`config.mk`:
```
export PLATFORM = ihp-sg13g2
export DESIGN_NAME = mxv_tx_sched
export DESIGN_NICKNAME = d
export VERILOG_FILES = /design/src/rtl/mxv_tx_sched.sv
export SDC_FILE = /design/constraint.sdc
export NUM_CORES = 1
export LEC_CHECK = 0
export BUFFER_PORTS_ARGS = -buffer_cell sg13g2_buf_2
export CAP_MARGIN = 20
export CORE_ASPECT_RATIO = 0.6
export CORE_MARGIN = 24
export CORE_UTILIZATION = 40
export CTS_BUF_LIST = sg13g2_buf_2 sg13g2_buf_4 sg13g2_buf_8
export CTS_CLUSTER_SIZE = 6
export DETAILED_ROUTE_END_ITERATION = 10
export PLACE_DENSITY = 0.68
export SLEW_MARGIN = 0
export SYNTH_ARGS = -nofsm -noshare
export SYNTH_HDL_FRONTEND = slang
export SYNTH_SLANG_ARGS = --single-unit
```
`constraint.sdc`:
```
create_clock -name clk -period 1.41 [get_ports clk]
set_input_delay 0.282 -clock clk [delete_from_list [all_inputs] [get_ports clk]]
set_output_delay 0.282 -clock clk [all_outputs]
set_load 0.1 [all_outputs]
```
`src/rtl/mxv_tx_sched.sv`:
```
// Result-FIFO to UART drain: pops each result word and sends it as uppercase
// ASCII hex (MSB nibble first), followed by a space or, after the last word, CR.
module mxv_tx_sched #(
   parameter int RESULT_W = 16,
   parameter int MAX_N    = 8,
   parameter int CNT_W    = 4
) (
   input  logic                clk,
   input  logic                rst,
   input  logic                start,
   input  logic [CNT_W-1:0]    n_results,
   input  logic                res_empty,
   input  logic [RESULT_W-1:0] res_data,
   output logic                pop_result,
   input  logic                tx_busy,
   output logic                tx_start,
   output logic [7:0]          tx_data,
   output logic                busy,
   output logic                done
);

   localparam int               CHARS   = RESULT_W / 4;
   localparam int               CC_W    = $clog2(CHARS + 2);
   localparam logic [CC_W-1:0]  CHARS_C = CC_W'(CHARS);
   localparam logic [CNT_W-1:0] MAX_C   = CNT_W'(MAX_N);

   typedef enum logic [2:0] {IDLE, POP, LATCH, CHAR, GUARD, WAIT_TX, SEP, DONE} state_t;

   state_t              state_q, state_d;
   logic [CNT_W-1:0]    n_q, n_d;
   logic [CNT_W-1:0]    word_q, word_d;
   logic [CC_W-1:0]     char_q, char_d;
   logic [RESULT_W-1:0] sh_q, sh_d;
   logic [7:0]          txd_q, txd_d;
   logic [CNT_W-1:0]    n_clamp;
   logic                last_word;

   function automatic logic [7:0] hex_char(input logic [3:0] nib);
      return (nib < 4'd10) ? (8'h30 + {4'h0, nib}) : (8'h37 + {4'h0, nib});
   endfunction

   assign n_clamp    = (n_results > MAX_C) ? MAX_C : n_results;
   assign last_word  = (word_q + CNT_W'(1)) >= n_q;
   assign pop_result = (state_q == POP) && !res_empty;
   assign tx_start   = ((state_q == CHAR) || (state_q == SEP)) && !tx_busy;
   assign tx_data    = txd_q;
   assign busy       = (state_q != IDLE) && (state_q != DONE);
   assign done       = (state_q == DONE);

   // tx_data is loaded on entry to CHAR/SEP so the byte is already in place
   // on the cycle tx_start fires, and holds until the next launch.
   always_comb begin
      state_d = state_q;
      n_d     = n_q;
      word_d  = word_q;
      char_d  = char_q;
      sh_d    = sh_q;
      txd_d   = txd_q;
      case (state_q)
         IDLE: begin
            if (start) begin
               if (n_clamp != '0) begin
                  n_d     = n_clamp;
                  word_d  = '0;
                  state_d = POP;
               end else begin
                  state_d = DONE;
               end
            end
         end
         POP: begin
            if (!res_empty) state_d = LATCH;
         end
         LATCH: begin
            sh_d    = res_data;
            char_d  = '0;
            txd_d   = hex_char(res_data[RESULT_W-1 -: 4]);
            state_d = CHAR;
         end
         CHAR: begin
            if (!tx_busy) begin
               sh_d    = sh_q << 4;
               char_d  = char_q + CC_W'(1);
               state_d = GUARD;
            end
         end
         GUARD: state_d = WAIT_TX;
         WAIT_TX: begin
            if (!tx_busy) begin
               if (char_q < CHARS_C) begin
                  txd_d   = hex_char(sh_q[RESULT_W-1 -: 4]);
                  state_d = CHAR;
               end else if (char_q == CHARS_C) begin
                  txd_d   = last_word ? 8'h0D : 8'h20;
                  state_d = SEP;
               end else if (last_word) begin
                  state_d = DONE;
               end else begin
                  if (word_q < MAX_C) word_d = word_q + CNT_W'(1);
                  state_d = POP;
               end
            end
         end
         // char counter steps past CHARS so WAIT_TX can tell a separator went out
         SEP: begin
            if (!tx_busy) begin
               char_d  = char_q + CC_W'(1);
               state_d = GUARD;
            end
         end
         DONE:    state_d = IDLE;
         default: state_d = IDLE;
      endcase
   end

   always_ff @(posedge clk or negedge rst) begin
      if (!rst) begin
         state_q <= IDLE;
         n_q     <= '0;
         word_q  <= '0;
         char_q  <= '0;
         sh_q    <= '0;
         txd_q   <= '0;
      end else begin
         state_q <= state_d;
         n_q     <= n_d;
         word_q  <= word_d;
         char_q  <= char_d;
         sh_q    <= sh_d;
         txd_q   <= txd_d;
      end
   end

endmodule

```
==> impl_metrics.ini, run 1 <==
[logic_synthesis]
ys_types = 34
synth.area.top_cells = dfrbpq_1 44%, mux2_1 8.3%, o21ai_1 7.4%
yosysTopAreaCellShare = 0.437
syn_area_per_cell_um2 = 15.3
syn-num-nets = 295
synthFlopType = dfrbpq_1
yosysTopAreaCell = dfrbpq_1
syn_area_mm2 = 0.00414
synth-seq-cells = 37
synth-seq-area-share = 0.437
yosys_warnings = 1
syn_inst = 270

[route]
firstDrtPassIters = 4
wl_metal4_um = 66
wl_per_cell_um = 24.4
wl_metal3_um = 4310
drc_errors = 0
vias = 2065
drt_wl_total_um = 8370
metal2_length_um = 3990
drt-vias-per-instance = 6.02
drtAntennaViolNets = 0
dr.first_iter.drc_count = 80

[final_layout]
final_nets = 367
multi_input_area_mm2 = 0.00211
mostFrequentLayoutCell = buf_2
synthToLayoutAreaGrowth_pct = 17.9
seqCellArea_mm2 = 0.00182
layout_common_cells = 39 x buf_2, 35 x dfrbpq_1, 34 x o21ai_1, 27 x buf_1, 22 x nand2_1
drive_above_1_share = 0.198
fillers = 605
diodes = 0

[setup_path]
cp-end-kind = register
cp_max_fo = 8
worstSetupStartpointType = register
cp.arrival_ns = 1.43
path_class = reg2reg
cp.required_ns = 1.52

[clock_tree]
clockBufferDepth = 2
clk_pin_slew_ns = 0.04
tritoncts = done
cts_root_buf = buf_4
cts_hold_buffers = 0
htree_levels = 3
clk_latency_ns = 0.23
cts_buffers = 9
cts.sinks = 37

[placement]
io_buffers = 35
place_ws_ns = 0.0353
dp_hpwl_um = 6740
gp_congestion = 0.494

[sta]
maxSlewViolCount = 0
hold_slack_ns = 0.230
worst_pin_slew_ns = 0.242
fin_tns_setup_ns = 0
min_period_ns = 1.32
rsz0062_at_grt = no
fin_crit_sh = 0.939
hold_viol = 0
fmax_ghz = 0.755
worst_slack_ns = 0.0853
drv_fanout = 0
fin_worst_skew_ns = 0.00474
setup_viol = 0
max_slew_margin = 0.903

[floorplanning]
initial_core_util = 0.418
io_pins = 37
rows = 20
dieArea_mm2 = 0.0228
nWellTaps = 0
die_w_um = 179
core_area_mm2 = 0.00991
die_y_um = 127

[job]
max_cap_viol_count = 0

[global_route]
grt_max_degree = 9
first_global_vias = 2218
grt_pass1_wl_um = 13400
grt_use_total = 0.0526
antenna_found_initial = 0
grt_overflow_total = 0

[pwr]
ir_drop_uv = 11400
leakagePower_nw = 335
p_per_area_mw_per_mm2 = 1050

[run_status]
status = complete, no violations

[min_path]
hold_path.class = in2reg
-- synth_stat cells (all sizes together) (3+ instances only) --
| cell type | instances |
|---|---|
| a22oi | 10 |
| or4 | 3 |
| buf | 13 |
| a21o | 7 |
| mux2 | 19 |
| o21ai | 34 |
| and2 | 8 |
| a21oi | 19 |
| nand3 | 3 |
| nor3 | 7 |
| nand2 | 23 |
| nor2 | 22 |
| xor2 | 3 |
| a221oi | 4 |
| dfrbpq | 37 |
| nor4 | 5 |
| nand2b | 12 |
| inv | 18 |
| nor2b | 10 |
-- where the power goes --
group / total, mW / internal, mW / switching, mW
Sequential: 2.28 / 2.05 / 0.224
Combinational: 2.39 / 0.957 / 1.44
Clock: 0.482 / 0.240 / 0.242
Total: 5.15 / 3.25 / 1.90
-- critical path, stage by stage (launching register included) --
cell and delay, ns:
dfrbpq_2 0.23, inv_1 0.08, a22oi_1 0.18, and4_1 0.22, nor4_2 0.05, buf_2 0.12, o21ai_1 0.19, a21oi_1 0.11
-- registers in the layout (all words and copies together), names as in the netlist --
register,flops
char_q,3
n_q,4
sh_q,16
state_q,3
tx_data,7
word_q,4
-- final cells by class --
type                       instances  share of cell area
timing repair buffer              74               0.144
tie                                1             0.00149
clock buffer                       9              0.0267
multi-input combinational        201               0.433
sequential                        37               0.372
inverter                          18              0.0204
clock inverter                     3             0.00334
-- layer usage --
metal | track usage | part of all wire | vias up
Metal3 | 0.0991 | 0.52 | 22
Metal4 | 0 | 0.0079 | 0
Metal1 | - | - | 1119
Metal2 | 0.112 | 0.48 | 924
Metal5 | 0 | 0 | -
-- final timing paths --
check                             from    endpoint  slack, ns  depth (start not counted)
min                        res_data[3]     sh_q[3]       0.23                          3
max reg2reg                  word_q[2]  state_q[1]       0.09                          7
min reg2reg                    sh_q[4]     sh_q[4]       0.29                          2
max                          word_q[2]  state_q[1]       0.09                          7
max in group asynchronous          rst     sh_q[9]       0.81                          2
min in group asynchronous          rst     sh_q[0]       0.29                          1
-- metrics by stage --
step                total power, mW  cell area [µm²]  instances  utilization
CTS                            5.09             4790        336        0.484
global route                   5.48             4890        343        0.493
global placement               4.54             4620        324        0.466
detailed placement             4.58             4620        324        0.466
finish                         5.15             4890        343        0.493
floorplan                      3.99             4170        270            -
-- timing repair --
action / 4_1_cts / 5_1_grt
gates resized for setup: 4 / 9
setup buffers: 0 / 7
endpoints found under the setup margin: 4 / 12
pin swaps: 0 / 7
-- cell families (layout without fill, tap and decap cells) --
| group | count (synthesis) | in the layout | share of synthesized area |
|---|---|---|---|
| AND/OR/NAND/NOR | 104 | 104 | 0.228 |
| flip-flops | 37 | 37 | 0.437 |
| AO/OA/AOI/OAI | 74 | 74 | 0.179 |
| other | 1 | 1 | 0.00175 |
| XOR/XNOR | 4 | 4 | 0.0140 |
| multiplexers | 19 | 19 | 0.0832 |
| buffers and inverters | 31 | 104 | 0.0565 |
Note: power is estimated with default switching activity, not from simulation.
==> inputs of run 2 (changes only) <==
Settings changed: CTS_CLUSTER_SIZE 6 to unset, MAX_ROUTING_LAYER set to Metal4.
==> run 2 against run 1 <==
  * Critical path depth stayed put
  * Fmax is 0.14% lower
  * Cell area is 0.15% higher
  * Critical endpoint unchanged
  * Largest cell class unchanged
==> impl_metrics.ini, run 2 (synthesis results as in run 1) <==
[clock_tree]
clockBufferDepth = 2
clk_latency_ns = 0.23
cts_buffers = 9
htree_levels = 3
cts.sinks = 37
cts_root_buf = buf_4
clk_pin_slew_ns = 0.04
tritoncts = done

[pwr]
seqPwrFrac = 0.442
power.internal_mw = 3.25
p_switching_mw = 1.90
ir_drop_uv = 11400
p_per_area_mw_per_mm2 = 1050
clkPwrFrac = 0.094
p_comb_frac = 0.464
leakagePower_nw = 334
switching_share = 0.369

[sta]
hold_viol = 0
worst_pin_slew_ns = 0.242
drv_fanout = 0
fmax_ghz = 0.754
rsz0062_at_grt = no
min_period_ns = 1.33
fin_worst_skew_ns = 0.00574
setup_viol = 0
fin_crit_sh = 0.941
worst_slack_ns = 0.0834
max_slew_margin = 0.903
maxSlewViolCount = 0
fin_tns_setup_ns = 0

[setup_path]
crit_slowest_cell = dfrbpq_1
crit_chain = nand4_1 > o21ai_1 > and4_1 > nor4_2 > buf_2 > o21ai_1 > a21oi_1
cp-end-kind = register
cp.arrival_ns = 1.43
slowest_delay_ns = 0.28
crit_path_frequent_cell = o21ai_1
cp.required_ns = 1.51
path_class = reg2reg
cp_max_fo = 8
worstSetupStartpointType = register

[global_route]
grt_pass1_wl_um = 13500
grt_use_metal4 = 0
grt_max_degree = 9
metal2_usage = 0.113
grt_overflow_total = 0
use_metal3 = 0.0990
grt_use_total = 0.0733
antenna_found_initial = 0
first_global_vias = 2230
grt.busiest_layer = Metal2

[final_layout]
largest_reg_flops = 16
final_core_util = 0.494
drive_above_1_share = 0.198
layout_common_cells = 39 x buf_2, 35 x dfrbpq_1, 34 x o21ai_1, 28 x buf_1, 22 x nand2_1
mostFrequentLayoutCell = buf_2
final_nets = 368
instances_no_fill = 344
top_register = sh_q
synthToLayoutAreaGrowth_pct = 18.1
diodes = 0
fin_area_mm2 = 0.00489

[placement]
dp_hpwl_um = 6740
place_inst = 324
place_ws_ns = 0.0353
placed_cell_area_mm2 = 0.00462
io_buffers = 35
gp_congestion = 0.608

[floorplanning]
io_pins = 37
die_w_um = 179
dieArea_mm2 = 0.0228
rows = 20
die_y_um = 127
core_area_mm2 = 0.00991
nWellTaps = 0
initial_core_util = 0.418

[job]
max_cap_viol_count = 0

[route]
vias = 2061
drt_wl_total_um = 8380
drc_errors = 0
dr.first_iter.drc_count = 99
firstDrtPassIters = 4
drtAntennaViolNets = 0
wl_per_cell_um = 24.4
drt-vias-per-instance = 5.99

[min_path]
hold_path.class = in2reg

[run_status]
status = complete, no violations
-- run 2: cell types whose count changed in the layout (fill, tap and decap cells not counted), sizes merged --
cell	previous run	this run
buf	83	84
-- run 2: power groups by stage --
| stage | Combinational (mW) | Clock (mW) | Sequential (mW) |
|---|---|---|---|
| final | 2.40 | 0.484 | 2.28 |
| after detailed placement | 2.29 | 0 | 2.29 |
| after CTS | 2.32 | 0.497 | 2.27 |
| after global placement | 2.26 | 0 | 2.28 |
| after global routing | 2.62 | 0.545 | 2.32 |
| after floorplan | 1.48 | 0 | 2.51 |
-- run 2: worst paths after layout --
path                       cells past startpoint    endpoint  slack (ns)         from
hold reg to reg                                2     sh_q[6]        0.29      sh_q[6]
max in group asynchronous                      2     sh_q[9]        0.81          rst
setup / recovery                               7  state_q[1]        0.08    word_q[1]
hold / removal                                 3     sh_q[3]        0.23  res_data[3]
setup reg to reg                               7  state_q[1]        0.08    word_q[1]
min in group asynchronous                      1     sh_q[0]        0.29          rst
-- run 2: final cells by class --
type | instances | area (µm²)
Multi-Input combinational cell | 201 | 2110
Sequential cell | 37 | 1820
Inverter | 18 | 99.8
Clock inverter | 3 | 16.3
Fill cell | 606 | 5010
Timing Repair Buffer | 75 | 709
Tie cell | 1 | 7.26
Clock buffer | 9 | 131
-- run 2: worst max-delay path, delay by kind of cell (launching register included) --
kind / cells / cell delay [ns]
flops: 1 / 0.28
simple gates: 3 / 0.39
buf+inv: 1 / 0.12
compound gates: 3 / 0.40
-- run 2: stage by stage --
step,total power [mW],hold WS (ns)
final,5.16,0.230
after floorplan,3.99,0.263
after CTS,5.09,0.220
after global routing,5.49,0.197
after global placement,4.54,0.271
after detailed placement,4.58,0.277
-- run 2: routing by layer --
layer | share of wire | routed length [µm] | vias up
Metal5 | 0 | 0 | -
Metal1 | - | - | 1121
Metal3 | 0.51 | 4280 | 22
Metal2 | 0.48 | 4050 | 918
Metal4 | 0.0055 | 46 | 0
-- run 2: what timing repair did --
action / in CTS / in global routing
resized for setup: 4 / 9
setup endpoints to repair: 4 / 12
pin swaps: 0 / 7
endpoints found under the hold margin: 0 / 0
setup buffers: 0 / 8
hold buffers: 0 / 0
